<file path="config.mk">
export PLATFORM = ihp-sg13g2
export DESIGN_NAME = alu_cmd_sequencer
export DESIGN_NICKNAME = d
export VERILOG_FILES = /design/src/rtl/alu_cmd_sequencer.sv
export SDC_FILE = /design/constraint.sdc
export NUM_CORES = 1
export LEC_CHECK = 0
export BUFFER_PORTS_ARGS = -buffer_cell sg13g2_buf_4
export CORE_AREA = 20 20 149 152
export CTS_CLUSTER_DIAMETER = 80
export CTS_CLUSTER_SIZE = 7
export DETAILED_ROUTE_END_ITERATION = 12
export DIE_AREA = 0 0 169 172
export GPL_TIMING_DRIVEN = 0
export PLACE_DENSITY = 0.68
export SLEW_MARGIN = 10
export SYNTH_ARGS = -nofsm -noshare
export SYNTH_HDL_FRONTEND = slang
export SYNTH_SLANG_ARGS = --single-unit
</file>
<file path="constraint.sdc">
create_clock -name clk -period 1.6 [get_ports clk]
set_input_delay 0 -clock clk [delete_from_list [all_inputs] [get_ports clk]]
set_output_delay 0 -clock clk [all_outputs]
set_load 0.02 [all_outputs]
</file>
<file path="src/rtl/alu_cmd_sequencer.sv">
// Issue stage for the 8-bit ALU. Commands are queued in a small FIFO, the head drives the ALU,
// and the ALU outputs are captured into a result register handed out over valid/ready.
module alu_cmd_sequencer #(
  parameter  int DEPTH = 4,
  localparam int CNT_W = $clog2(DEPTH) + 1
) (
  input  logic             clk,
  input  logic             rst_n,
  input  logic             cmd_valid,
  output logic             cmd_ready,
  input  logic [7:0]       cmd_a,
  input  logic [7:0]       cmd_b,
  input  logic [3:0]       cmd_op,
  output logic [7:0]       alu_a,
  output logic [7:0]       alu_b,
  output logic [3:0]       alu_sel,
  input  logic [7:0]       alu_res,
  input  logic             alu_cout,
  output logic             res_valid,
  input  logic             res_ready,
  output logic [7:0]       res_data,
  output logic             res_carry,
  output logic             res_dz,
  output logic [CNT_W-1:0] fifo_count
);

  localparam int PTR_W = $clog2(DEPTH);

  typedef enum logic [0:0] {
    RES_EMPTY = 1'b0,
    RES_FULL  = 1'b1
  } res_state_e;

  function automatic logic calc_dz(input logic [3:0] op, input logic [7:0] b);
    return (op == 4'b0011) && (b == 8'd0);
  endfunction

  function automatic logic [7:0] calc_data(input logic dz, input logic [7:0] res);
    return dz ? 8'hFF : res;
  endfunction

  function automatic logic calc_carry(input logic [3:0] op, input logic cout);
    return (op == 4'b0000) ? cout : 1'b0;
  endfunction

  logic [7:0]       mem_a_q  [DEPTH];
  logic [7:0]       mem_b_q  [DEPTH];
  logic [3:0]       mem_op_q [DEPTH];
  logic [PTR_W-1:0] wr_ptr_q, wr_ptr_d;
  logic [PTR_W-1:0] rd_ptr_q, rd_ptr_d;
  logic [CNT_W-1:0] count_q, count_d;
  res_state_e       state_q, state_d;
  logic [7:0]       res_data_q;
  logic             res_carry_q;
  logic             res_dz_q;
  logic             res_valid_s;
  logic             cmd_ready_s;
  logic             head_present_s;
  logic             push_s;
  logic             load_s;
  logic             head_dz_s;

  // Handshake qualifiers; cmd_ready only looks at the registered count
  always_comb begin
    cmd_ready_s    = (count_q < CNT_W'(DEPTH));
    head_present_s = (count_q != {CNT_W{1'b0}});
    push_s         = cmd_valid && cmd_ready_s;
    load_s         = head_present_s && (!res_valid_s || res_ready);
  end

  // ALU is driven from FIFO storage, zeros when nothing is queued
  always_comb begin
    if (head_present_s) begin
      alu_a   = mem_a_q[rd_ptr_q];
      alu_b   = mem_b_q[rd_ptr_q];
      alu_sel = mem_op_q[rd_ptr_q];
    end else begin
      alu_a   = 8'd0;
      alu_b   = 8'd0;
      alu_sel = 4'd0;
    end
  end

  // Pointer and occupancy next-state
  always_comb begin
    wr_ptr_d = push_s ? (wr_ptr_q + PTR_W'(1)) : wr_ptr_q;
    rd_ptr_d = load_s ? (rd_ptr_q + PTR_W'(1)) : rd_ptr_q;
    case ({push_s, load_s})
      2'b10:   count_d = count_q + CNT_W'(1);
      2'b01:   count_d = count_q - CNT_W'(1);
      default: count_d = count_q;
    endcase
  end

  // FIFO storage and pointer registers
  always_ff @(posedge clk or negedge rst_n) begin
    if (!rst_n) begin
      for (int i = 0; i < DEPTH; i++) begin
        mem_a_q[i]  <= 8'd0;
        mem_b_q[i]  <= 8'd0;
        mem_op_q[i] <= 4'd0;
      end
      wr_ptr_q <= {PTR_W{1'b0}};
      rd_ptr_q <= {PTR_W{1'b0}};
      count_q  <= {CNT_W{1'b0}};
    end else begin
      if (push_s) begin
        mem_a_q[wr_ptr_q]  <= cmd_a;
        mem_b_q[wr_ptr_q]  <= cmd_b;
        mem_op_q[wr_ptr_q] <= cmd_op;
      end
      wr_ptr_q <= wr_ptr_d;
      rd_ptr_q <= rd_ptr_d;
      count_q  <= count_d;
    end
  end

  // Result register state
  always_ff @(posedge clk or negedge rst_n) begin
    if (!rst_n) begin
      state_q <= RES_EMPTY;
    end else begin
      state_q <= state_d;
    end
  end

  // Result register next-state
  always_comb begin
    state_d = state_q;
    case (state_q)
      RES_EMPTY: begin
        if (load_s) state_d = RES_FULL;
        else        state_d = RES_EMPTY;
      end
      RES_FULL: begin
        if (load_s)         state_d = RES_FULL;
        else if (res_ready) state_d = RES_EMPTY;
        else                state_d = RES_FULL;
      end
      default: state_d = RES_EMPTY;
    endcase
  end

  // Result register state decode
  always_comb begin
    res_valid_s = 1'b0;
    case (state_q)
      RES_EMPTY: res_valid_s = 1'b0;
      RES_FULL:  res_valid_s = 1'b1;
      default:   res_valid_s = 1'b0;
    endcase
  end

  // The dz flag overrides whatever quotient the ALU produces for a zero divisor
  always_comb begin
    head_dz_s = calc_dz(alu_sel, alu_b);
  end

  // Result payload capture; held while the consumer stalls
  always_ff @(posedge clk or negedge rst_n) begin
    if (!rst_n) begin
      res_data_q  <= 8'd0;
      res_carry_q <= 1'b0;
      res_dz_q    <= 1'b0;
    end else if (load_s) begin
      res_data_q  <= calc_data(head_dz_s, alu_res);
      res_carry_q <= calc_carry(alu_sel, alu_cout);
      res_dz_q    <= head_dz_s;
    end else begin
      res_data_q  <= res_data_q;
      res_carry_q <= res_carry_q;
      res_dz_q    <= res_dz_q;
    end
  end

  assign cmd_ready  = cmd_ready_s;
  assign res_valid  = res_valid_s;
  assign res_data   = res_data_q;
  assign res_carry  = res_carry_q;
  assign res_dz     = res_dz_q;
  assign fifo_count = count_q;

endmodule

</file>
# --- After elaboration in Yosys (flattened, before gate mapping) ---
# Cells that the tools add are included.
# Widths: inputs -> output; s select.
classes:
  n_addsub: 4
  shift: 0
  n_eq_ne: 3
  n_div: 0
  order_cmp: 4
  mul: 0
  reduce_logical: 10
  muxes: 27
  bitwise_logic: 3
ops:
  columns: ["operator", "n"]
  rows:
  - ["$bwmux 32", 2]
  - ["$mux 8", 8]
  - ["$bmux 8 s2", 2]
  - ["$bwmux 16", 1]
  - ["$demux 8 s2", 1]
  - ["$mux 4", 4]
  - ["$bmux 4 s2", 1]
  - ["$demux 4 s2", 1]
  - ["$logic_not 8->1", 1]
  - ["$ge 3x3->1 const B", 2]
  - ["$not 2->3", 2]
  - ["$pmux 3 s2", 1]
  - ["$add 2x1->2 const B", 2]
  - ["$eq 4x2->1 const B", 1]
  - ["$logic_and 1x1->1", 4]
  - ["$logic_not 4->1", 1]
  - ["$mux 1", 4]
  - ["$pmux 1 s2", 2]
  - ["$add 3x1->3 const B", 1]
  - ["$lt 3x1->1 const B", 1]
  - ["$lt 3x3->1 const B", 1]
  - ["$reduce_bool 3->1", 1]
  - ["$sub 3x1->3 const B", 1]
  - ["$eq 2x1->1 const B", 1]
  - ["5 further kinds", 5]
word_totals:
  mem_count: 0
  regBits: 98
  ram_bits: 0
  mem_bits_ro: 0
  output_inout_bits: 35
  input_bits: 33
  latch_bits: 0
  word_cells: 70

# --- Longest topological paths before layout ---
# Gate-level depths: netlist of run 1.
logic_depth:
  depth_word: 8
  ltp_mapped: 7
  depth_no_buf: 4

# --- Worst setup path after synthesis of run 1 ---
# OpenSTA, ideal clock, no wires.
synth_path:
  kind: "register -> register"
  from: "register rd_ptr_q[1]"
  to: "register res_data_q[0], in the netlist res_data[0]"
  path_stages_with_launch: 7
  synth_period_minus_slack_ns: 1.131
  setup_time_ns: 0.128
  path_slack_ns: 0.469
  arrival_time_ns: 1.003
  path_buffers: 2
  t_required_ns: 1.472
  path_cell_list: "dfrbpq_1 buf_2 mux4_1 nor2b_1 nand3_1 buf_2 o21ai_1"
synth_between:
  elab_chain_len: 8
  elab_cells_between_ends: 13
  cone_classes: "eq/ne: 1; mux: 9; bitwise: 1; reduce/logical: 2"
synth_rtl:
  columns: ["element", "line", "source"]
  rows:
  - ["from (decl)", "50", "logic [PTR_W-1:0] rd_ptr_q, rd_ptr_d;"]
  - ["from (signal assigned)", "104", "rd_ptr_q <= {PTR_W{1'b0}};"]
  - ["from (signal assigned)", "113", "rd_ptr_q <= rd_ptr_d;"]
  - ["$not 2->3 (implied by the code)", "76", "alu_sel = mem_op_q[rd_ptr_q];"]
  - ["$bmux 4 s2", "76", null]
  - ["$mux 4 (implied by the code) (2 in a row)", "76", null]
  - ["$mux 4", "73", "if (head_present_s) begin"]
  - ["named net alu_sel[0]", "16", "output logic [3:0] alu_sel,"]
  - ["$eq 4x2->1", "35", "return (op == 4'b0011) && (b == 8'd0);"]
  - ["$logic_and 1x1->1", "35", null]
  - ["$mux 8", "39", "return dz ? 8'hFF : res;"]
  - ["to (signal assigned)", "166", "res_data_q <= calc_data(head_dz_s, alu_res);"]
  - ["to (signal assigned)", "170", "res_data_q <= res_data_q;"]
  - ["to (decl)", "53", "logic [7:0] res_data_q;"]
# The timed path passes the listed nets, and every way through them passes these cells. The select of a mux whose other input is x is not followed.
# A chain may end at the register's enable or synchronous reset.

# --- Final worst setup path of run 1 ---
layout_path:
  from: "register count_q[0], in the netlist fifo_count[0]"
  to: "output port alu_sel[1]"
layout_between:
  elab_chain_len: 2
layout_rtl:
  columns: ["element", "line", "source"]
  rows:
  - ["from (decl)", "51", "logic [CNT_W-1:0] count_q, count_d;"]
  - ["from (signal assigned)", "105", "count_q <= {CNT_W{1'b0}};"]
  - ["from (signal assigned)", "114", "count_q <= count_d;"]
  - ["$reduce_bool 3->1", "66", "head_present_s = (count_q != {CNT_W{1'b0}});"]
  - ["$mux 4", "73", null]
  - ["to (decl)", "16", null]
# No other way between the ends.

==> results of run 1 <==
kinds of logic (layout without fill, tap and decap cells):
group	after synthesis	count (layout)	share of synthesized area
xor+xnor	7	7	0.0124
compound gates	21	21	0.0233
buf+inv	23	191	0.0316
simple gates	58	58	0.0687
mux	101	101	0.276
flops	98	98	0.588
worst min-delay path: cells and delay by family:
kind	cells	cell delay (ns)
and+or+nand+nor	3	0.23
buffers and inverters	1	0.06
AOI/OAI and AO/OA	1	0.09
registers in the layout, summed over array words and instances, names as in the netlist, 2 cells and up:
| name | cells |
|---|---|
| fifo_count | 3 |
| mem_a_q | 32 |
| mem_b_q | 32 |
| mem_op_q | 16 |
| rd_ptr_q | 2 |
| res_data | 8 |
| wr_ptr_q | 2 |
Yosys cell counts, drive strengths merged:
cell type / count
and3: 1
buf: 20
dfrbpq: 98
inv: 3
mux2: 80
mux4: 21
nand2: 5
nand2b: 4
nand3: 2
nand3b: 1
nand4: 1
nor2: 6
nor2b: 25
nor3: 3
nor4: 1
o21ai: 21
or2: 1
or3: 8
xnor2: 6
xor2: 1
power breakdown:
part | total (mW) | internal, mW | switching [mW]
Combinational | 3.99 | 2.43 | 1.56
Sequential | 5.35 | 4.90 | 0.445
Clock | 1.39 | 0.781 | 0.607
final timing paths:
kind	from	to	slack (ns)	depth (start not counted)
max	fifo_count[0]$_DFFE_PN0P_	alu_sel[1]	0.14	7
min	res_ready	fifo_count[2]$_DFFE_PN0P_	0.08	5
max reg2reg	rd_ptr_q[0]$_DFFE_PN0P_	res_data[6]$_DFFE_PN0P_	0.17	9
min reg2reg	res_dz$_DFFE_PN0P_	res_dz$_DFFE_PN0P_	0.29	2
max in group asynchronous	rst_n	mem_a_q[2]$_DFFE_PN0P_	0.96	5
min in group asynchronous	rst_n	res_data[1]$_DFFE_PN0P_	0.13	3
final cells by class:
class | count | area (um2) | area share
plain buffers | 20 | 250 | 0.0239
repair buffers | 137 | 1830 | 0.174
clock inverters | 14 | 76.2 | 0.00727
flip-flops and latches | 98 | 4800 | 0.458
multi-input cells | 187 | 3120 | 0.298
inverters | 3 | 16.3 | 0.00156
clock buffers | 17 | 392 | 0.0374
repair_timing:
action                     CTS  global route
resized for setup           16             8
setup buffers                0             3
setup endpoints to repair   25            24
hold buffers                30             0
hold endpoints to repair    92             0
pin swaps                    0             2
metrics by stage:
| stage | cell area (um2) | worst slack [ns] |
|---|---|---|
| after detailed placement | 9400 | -0.224 |
| after CTS | 10400 | 0.0125 |
| after global routing | 10500 | 0.00483 |
| after floorplan | 8160 | 0.469 |
| final | 10500 | 0.144 |
| after global placement | 9140 | 0.318 |
metal layers:
layer	global-route usage	part of all wire	vias to the layer above
Metal5	0	0	-
Metal4	0	0.0012	0
Metal3	0.123	0.46	8
Metal2	0.187	0.54	1377
Metal1	-	-	1551
==> impl_metrics.prom, run 1 <==
# TYPE chip_impl_metric gauge
chip_impl_metric{name="power_leakage",unit="nW"} 469
chip_impl_metric{name="fin_cells",unit=""} 476
chip_impl_info{name="synth_area_leader_cell",value="dfrbpq_1"} 1
chip_impl_metric{name="worst_slew_pin_slew",unit="ns"} 0.293
chip_impl_metric{name="setup_viol",unit=""} 0
chip_impl_info{name="crit_path_top_delay_cell",value="dfrbpq_1"} 1
chip_impl_metric{name="detailroute.wirelength.metal4",unit="um"} 18
chip_impl_metric{name="report.power.total",unit="mW"} 10.7
chip_impl_metric{name="netlist-cell-type-count",unit=""} 24
chip_impl_metric{name="number_of_max_fanout_violations_in_the_final_report",unit=""} 1
chip_impl_metric{name="clk_path_buf_depth",unit=""} 2
chip_impl_metric{name="cts_made_buffers",unit=""} 17
chip_impl_metric{name="final_min_period_over_clock_period",unit=""} 0.910
chip_impl_metric{name="wirelength_metal2",unit="mm"} 8.35
chip_impl_metric{name="die-width",unit="um"} 169
chip_impl_metric{name="ioPinCount",unit=""} 68
chip_impl_metric{name="drt-wirelength-per-cell",unit="um"} 32.6
chip_impl_info{name="critical_path_class",value="flop to primary output"} 1
chip_impl_metric{name="report.final.slew_viol_count",unit=""} 0
chip_impl_metric{name="syn-cell-area",unit="um2"} 8160
chip_impl_info{name="dominant_cells_by_area_after_synthesis",value="dfrbpq_1 59%, mux2_1 18%, mux4_1 9.8%, nor2b_1 2.8%, o21ai_1 2.3%"} 1
chip_impl_metric{name="core_area",unit="um2"} 16500
chip_impl_metric{name="hold-worst-slack",unit="ns"} 0.0792
chip_impl_metric{name="maxCapViolations",unit=""} 0
chip_impl_metric{name="worstPathRequired",unit="ns"} 1.60
chip_impl_metric{name="place.detailed.instances",unit=""} 412
chip_impl_metric{name="avgViaCountPerCell",unit=""} 6.17
chip_impl_metric{name="setup_total_negative_slack",unit="ns"} 0
chip_impl_info{name="rsz0062_at_grt",value="no"} 1
chip_impl_metric{name="maxClockFrequency",unit="MHz"} 687
chip_impl_info{name="cts_tree",value="done"} 1
chip_impl_metric{name="io_buffer_count",unit=""} 67
chip_impl_metric{name="post-dp-hpwl",unit="mm"} 11.6
chip_impl_metric{name="num_tap_cells",unit=""} 0
chip_impl_info{name="start_kind",value="flop"} 1
chip_impl_metric{name="route.final.wire_length",unit="mm"} 15.5
chip_impl_metric{name="fin_crit",unit="ns"} 1.46
chip_impl_metric{name="drive_above_1_share",unit=""} 0.231
chip_impl_metric{name="filler_cell_count",unit=""} 766
chip_impl_metric{name="postSynthNetCount",unit=""} 341
chip_impl_metric{name="postSynthRegisterBits",unit=""} 98
chip_impl_metric{name="numClockSinks",unit=""} 98
chip_impl_metric{name="yosys.area.top_type_share",unit=""} 0.588
chip_impl_metric{name="die_height",unit="um"} 172
chip_impl_metric{name="worst_setup_hold_path_clk_slew",unit="ns"} 0.04
chip_impl_metric{name="gp_routability_congestion",unit=""} 0.522
chip_impl_metric{name="initial_core_util",unit=""} 0.494
chip_impl_info{name="worst_path_dominant_cell_family",value="buffers and inverters"} 1
chip_impl_metric{name="timing.final.hold_violations",unit=""} 0
chip_impl_info{name="failing_checks",value="max-fanout violations"} 1
chip_impl_metric{name="final_util",unit=""} 0.634
chip_impl_metric{name="worst_path_largest_cell_delay",unit="ns"} 0.24
chip_impl_info{name="timing.critical_path.cells",value="nor3_2, buf_1, buf_2, buf_1, buf_4, nor2b_1, buf_4"} 1
chip_impl_metric{name="worst-path-max-fanout",unit=""} 8
chip_impl_metric{name="dr.first_iter.drc_count",unit=""} 115
chip_impl_metric{name="seq_area_frac_synth",unit=""} 0.588
chip_impl_metric{name="die_outline_area",unit="um2"} 29100
chip_impl_metric{name="placement_rows",unit=""} 34
chip_impl_metric{name="nNetsFinal",unit=""} 497
chip_impl_metric{name="arrival",unit="ns"} 1.46
chip_impl_metric{name="syn-instance-count",unit=""} 308
chip_impl_metric{name="grt_antenna_before_repair",unit=""} 0
chip_impl_info{name="run_status",value="finished, violations left"} 1
chip_impl_metric{name="diodes",unit=""} 0
chip_impl_metric{name="pin_count_of_the_biggest_net_entering_global_routing",unit=""} 17
chip_impl_metric{name="cellPowerDensity",unit="nW/um2"} 1020
chip_impl_metric{name="yosys_warnings",unit=""} 1
chip_impl_metric{name="routed-via-count",unit=""} 2936
chip_impl_info{name="worst_hold_path_type",value="input pin to flop"} 1
chip_impl_info{name="mostFrequentLayoutCell",value="dfrbpq_1"} 1
chip_impl_metric{name="timing.max_slew.rel_slack",unit=""} 0.883
chip_impl_info{name="clk_root_buffer_cell",value="buf_4"} 1
chip_impl_metric{name="metal3RoutedLength",unit="mm"} 7.13
chip_impl_metric{name="grt_util_all_layers",unit=""} 0.0754
chip_impl_info{name="timing.critical_path.to_type",value="primary output"} 1
chip_impl_metric{name="clock_latency_at_the_later_pin_of_the_worst_skew_pair",unit="ns"} 0.34
chip_impl_metric{name="synthesis.area_per_instance",unit="um2"} 26.5
chip_impl_metric{name="number_of_nets_with_antenna_violations_after_routing",unit=""} 0
chip_impl_metric{name="power.ir.vdd_worst",unit="uV"} 10900
chip_impl_metric{name="grt_pass1_vias",unit=""} 3327
chip_impl_metric{name="post-route-drc-count",unit=""} 0
chip_impl_metric{name="areaGrowthSynthToFinish",unit="%"} 28.4
chip_impl_metric{name="clock_tree.htree_level_count",unit=""} 4
chip_impl_info{name="final_cell_mix",value="98 x dfrbpq_1, 80 x mux2_1, 73 x buf_4"} 1
chip_impl_metric{name="drt_first_pass_iters",unit=""} 4
chip_impl_metric{name="final.setup_skew",unit="ns"} 0.00552
chip_impl_metric{name="wire_length_of_the_first_global_routing_pass",unit="mm"} 24.0
chip_impl_metric{name="path_buf_inv",unit=""} 5
chip_impl_metric{name="remaining_global_route_overflow",unit=""} 0
(Power assumes the default switching activity.)
==> inputs of run 2 (changes only) <==
==> constraint.sdc (replaced) <==
create_clock -name clk -period 1.5 [get_ports clk]
set_input_delay 0 -clock clk [delete_from_list [all_inputs] [get_ports clk]]
set_output_delay 0 -clock clk [all_outputs]
set_load 0.02 [all_outputs]
==> impl_metrics.prom, run 2 (synthesis gave the netlist of run 1 again) <==
# TYPE chip_impl_metric gauge
chip_impl_metric{name="worstPathRequired",unit="ns"} 1.50
chip_impl_metric{name="die-width",unit="um"} 169
chip_impl_metric{name="gp_routability_congestion",unit=""} 0.522
chip_impl_metric{name="avgViaCountPerCell",unit=""} 6.20
chip_impl_metric{name="worst_slew_pin_slew",unit="ns"} 0.294
chip_impl_metric{name="areaGrowthSynthToFinish",unit="%"} 28.7
chip_impl_metric{name="report.final.slew_viol_count",unit=""} 0
chip_impl_metric{name="pin_count_of_the_biggest_net_entering_global_routing",unit=""} 17
chip_impl_metric{name="r2r.worst_path.cells",unit=""} 9
chip_impl_metric{name="numClockSinks",unit=""} 98
chip_impl_metric{name="final.setup_skew",unit="ns"} 0.00597
chip_impl_metric{name="worst_path_largest_cell_delay",unit="ns"} 0.23
chip_impl_metric{name="pwr-share-seq",unit=""} 0.497
chip_impl_metric{name="min_delay_path_depth",unit=""} 5
chip_impl_metric{name="cellPowerDensity",unit="nW/um2"} 1090
chip_impl_metric{name="num_tap_cells",unit=""} 0
chip_impl_metric{name="metal3RoutedLength",unit="mm"} 7.14
chip_impl_metric{name="post-dp-hpwl",unit="mm"} 11.6
chip_impl_metric{name="dr.first_iter.drc_count",unit=""} 115
chip_impl_metric{name="worst-path-max-fanout",unit=""} 8
chip_impl_metric{name="drt-wirelength-per-cell",unit="um"} 32.8
chip_impl_metric{name="timing.final.hold_violations",unit=""} 0
chip_impl_metric{name="drive_above_1_share",unit=""} 0.244
chip_impl_info{name="cts_tree",value="done"} 1
chip_impl_metric{name="routed-via-count",unit=""} 2944
chip_impl_info{name="failing_checks",value="max-fanout violations"} 1
chip_impl_info{name="critical_path_class",value="flop to primary output"} 1
chip_impl_metric{name="power_leakage",unit="nW"} 469
chip_impl_metric{name="clock_latency_at_the_later_pin_of_the_worst_skew_pair",unit="ns"} 0.34
chip_impl_metric{name="nNetsFinal",unit=""} 496
chip_impl_metric{name="cts_made_buffers",unit=""} 17
chip_impl_metric{name="maxCapViolations",unit=""} 0
chip_impl_metric{name="total_switching_power",unit="mW"} 2.81
chip_impl_metric{name="hold-worst-slack",unit="ns"} 0.0814
chip_impl_metric{name="power.ir.vdd_worst",unit="uV"} 11400
chip_impl_metric{name="grt_pass1_vias",unit=""} 3331
chip_impl_info{name="final_cell_mix",value="94 x dfrbpq_1, 80 x mux2_1, 71 x buf_4"} 1
chip_impl_metric{name="core_area",unit="um2"} 16500
chip_impl_metric{name="power.share.switching",unit=""} 0.244
chip_impl_metric{name="detailroute.wirelength.metal4",unit="um"} 16
chip_impl_metric{name="remaining_global_route_overflow",unit=""} 0
chip_impl_info{name="start_kind",value="flop"} 1
chip_impl_metric{name="number_of_max_fanout_violations_in_the_final_report",unit=""} 1
chip_impl_metric{name="wire_length_of_the_first_global_routing_pass",unit="mm"} 24.0
chip_impl_metric{name="final_min_period_over_clock_period",unit=""} 0.949
chip_impl_metric{name="grt_antenna_before_repair",unit=""} 0
chip_impl_metric{name="clk_path_buf_depth",unit=""} 2
chip_impl_metric{name="placement_rows",unit=""} 34
chip_impl_metric{name="drt_first_pass_iters",unit=""} 4
chip_impl_metric{name="grt_util_all_layers",unit=""} 0.0755
chip_impl_info{name="biggestRegsByFlops",value="mem_a_q (32), mem_b_q (32), mem_op_q (16)"} 1
chip_impl_metric{name="die_height",unit="um"} 172
chip_impl_metric{name="initial_core_util",unit=""} 0.494
chip_impl_metric{name="power.combinational.fraction",unit=""} 0.374
chip_impl_metric{name="die_outline_area",unit="um2"} 29100
chip_impl_info{name="timing.critical_path.to_type",value="primary output"} 1
chip_impl_metric{name="arrival",unit="ns"} 1.42
chip_impl_metric{name="route.final.wire_length",unit="mm"} 15.6
chip_impl_metric{name="io_buffer_count",unit=""} 67
chip_impl_metric{name="worst_setup_hold_path_clk_slew",unit="ns"} 0.04
chip_impl_metric{name="wirelength_metal2",unit="mm"} 8.42
chip_impl_info{name="clk_root_buffer_cell",value="buf_4"} 1
chip_impl_metric{name="intPower",unit="mW"} 8.69
chip_impl_info{name="timing.critical_path.cells",value="buf_16, buf_16, buf_8, buf_4, buf_8, mux4_1, nor2b_2, buf_4"} 1
chip_impl_metric{name="filler_cell_count",unit=""} 764
chip_impl_metric{name="fin_crit",unit="ns"} 1.42
chip_impl_metric{name="number_of_nets_with_antenna_violations_after_routing",unit=""} 0
chip_impl_metric{name="setup_viol",unit=""} 0
chip_impl_metric{name="timing.max_slew.rel_slack",unit=""} 0.883
chip_impl_metric{name="pre_cts_ws",unit="ns"} -0.324
chip_impl_metric{name="setup_slack",unit="ns"} 0.0759
chip_impl_info{name="worst_hold_path_type",value="input pin to flop"} 1
chip_impl_info{name="run_status",value="finished, violations left"} 1
chip_impl_info{name="rsz0062_at_grt",value="no"} 1
chip_impl_metric{name="ioPinCount",unit=""} 68
chip_impl_metric{name="post-route-drc-count",unit=""} 0
chip_impl_metric{name="maxClockFrequency",unit="MHz"} 702
chip_impl_metric{name="diodes",unit=""} 0
chip_impl_metric{name="clock_tree.htree_level_count",unit=""} 4
chip_impl_metric{name="share_clk_of_total_power",unit=""} 0.129
chip_impl_info{name="mostFrequentLayoutCell",value="dfrbpq_1"} 1
chip_impl_info{name="crit_path_top_delay_cell",value="mux4_1"} 1
==> run 2: cell count changes in the layout (fill, tap and decap cells not counted) <==
cell	before	now
buf_1	39	36
buf_2	11	13
buf_4	73	71
buf_8	19	21
dfrbpq_1	98	94
dfrbpq_2	0	4
==> run 2: path summary, 6_finish.rpt <==
kind / start / end / slack [ns]
worst max-delay path: rd_ptr_q[0]$_DFFE_PN0P_ / alu_b[5] / 0.08
worst min-delay path: res_ready / fifo_count[2]$_DFFE_PN0P_ / 0.08
worst max register to register: rd_ptr_q[0]$_DFFE_PN0P_ / res_data[6]$_DFFE_PN0P_ / 0.10
min in group asynchronous: rst_n / res_data[1]$_DFFE_PN0P_ / 0.15
max in group asynchronous: rst_n / mem_a_q[2]$_DFFE_PN0P_ / 0.84
worst min register to register: res_dz$_DFFE_PN0P_ / res_dz$_DFFE_PN0P_ / 0.30
==> run 2: metal layers <==
| layer | part of all wire | up-vias | track usage |
|---|---|---|---|
| Metal5 | 0 | - | 0 |
| Metal4 | 0.0010 | 0 | 0 |
| Metal3 | 0.46 | 6 | 0.123 |
| Metal2 | 0.54 | 1390 | 0.187 |
| Metal1 | - | 1548 | - |
==> run 2: cell type report <==
cell class / instances / area, um2 / share of cell area
Inverter: 3 / 16.3 / 0.00155
Multi-Input combinational cell: 187 / 3120 / 0.297
Clock buffer: 17 / 392 / 0.0373
Clock inverter: 14 / 76.2 / 0.00725
Sequential cell: 98 / 4810 / 0.458
Timing Repair Buffer: 136 / 1840 / 0.175
Buffer: 20 / 252 / 0.0240
==> run 2: timing repair <==
item,4_1_cts,5_1_grt
cloned,0,0
endpoints found under the setup margin,28,45
hold buffers,30,0
setup buffers,1,1
endpoints found under the hold margin,92,0
gates resized for setup,22,10
pin swaps,1,2
==> run 2: critical path, delay by kind of cell (launching register included) <==
kind,cells,cell delay [ns]
buffers and inverters,6,0.57
DFF,1,0.20
muxes,1,0.23
and+or+nand+nor,1,0.09
==> run 2: power by group through the flow <==
| stage | clock, mW | combinational (mW) | sequential [mW] |
|---|---|---|---|
| finish | 1.49 | 4.29 | 5.72 |
| floorplan | 0 | 2.63 | 5.65 |
| global route | 1.61 | 4.60 | 5.81 |
| global placement | 0 | 3.99 | 5.71 |
| detailed placement | 0 | 4.13 | 5.74 |
| CTS | 1.51 | 4.30 | 5.72 |
==> run 2: metrics by stage <==
stage	power, mW	instance area [um2]	util	instances	setup TNS, ns
global route	12.0	10500	0.635	475	0
floorplan	8.29	8160	-	308	0
finish	11.5	10500	0.635	475	0
CTS	11.5	10500	0.633	474	0
detailed placement	9.87	9400	0.569	412	-4.81
global placement	9.70	9140	0.553	375	0
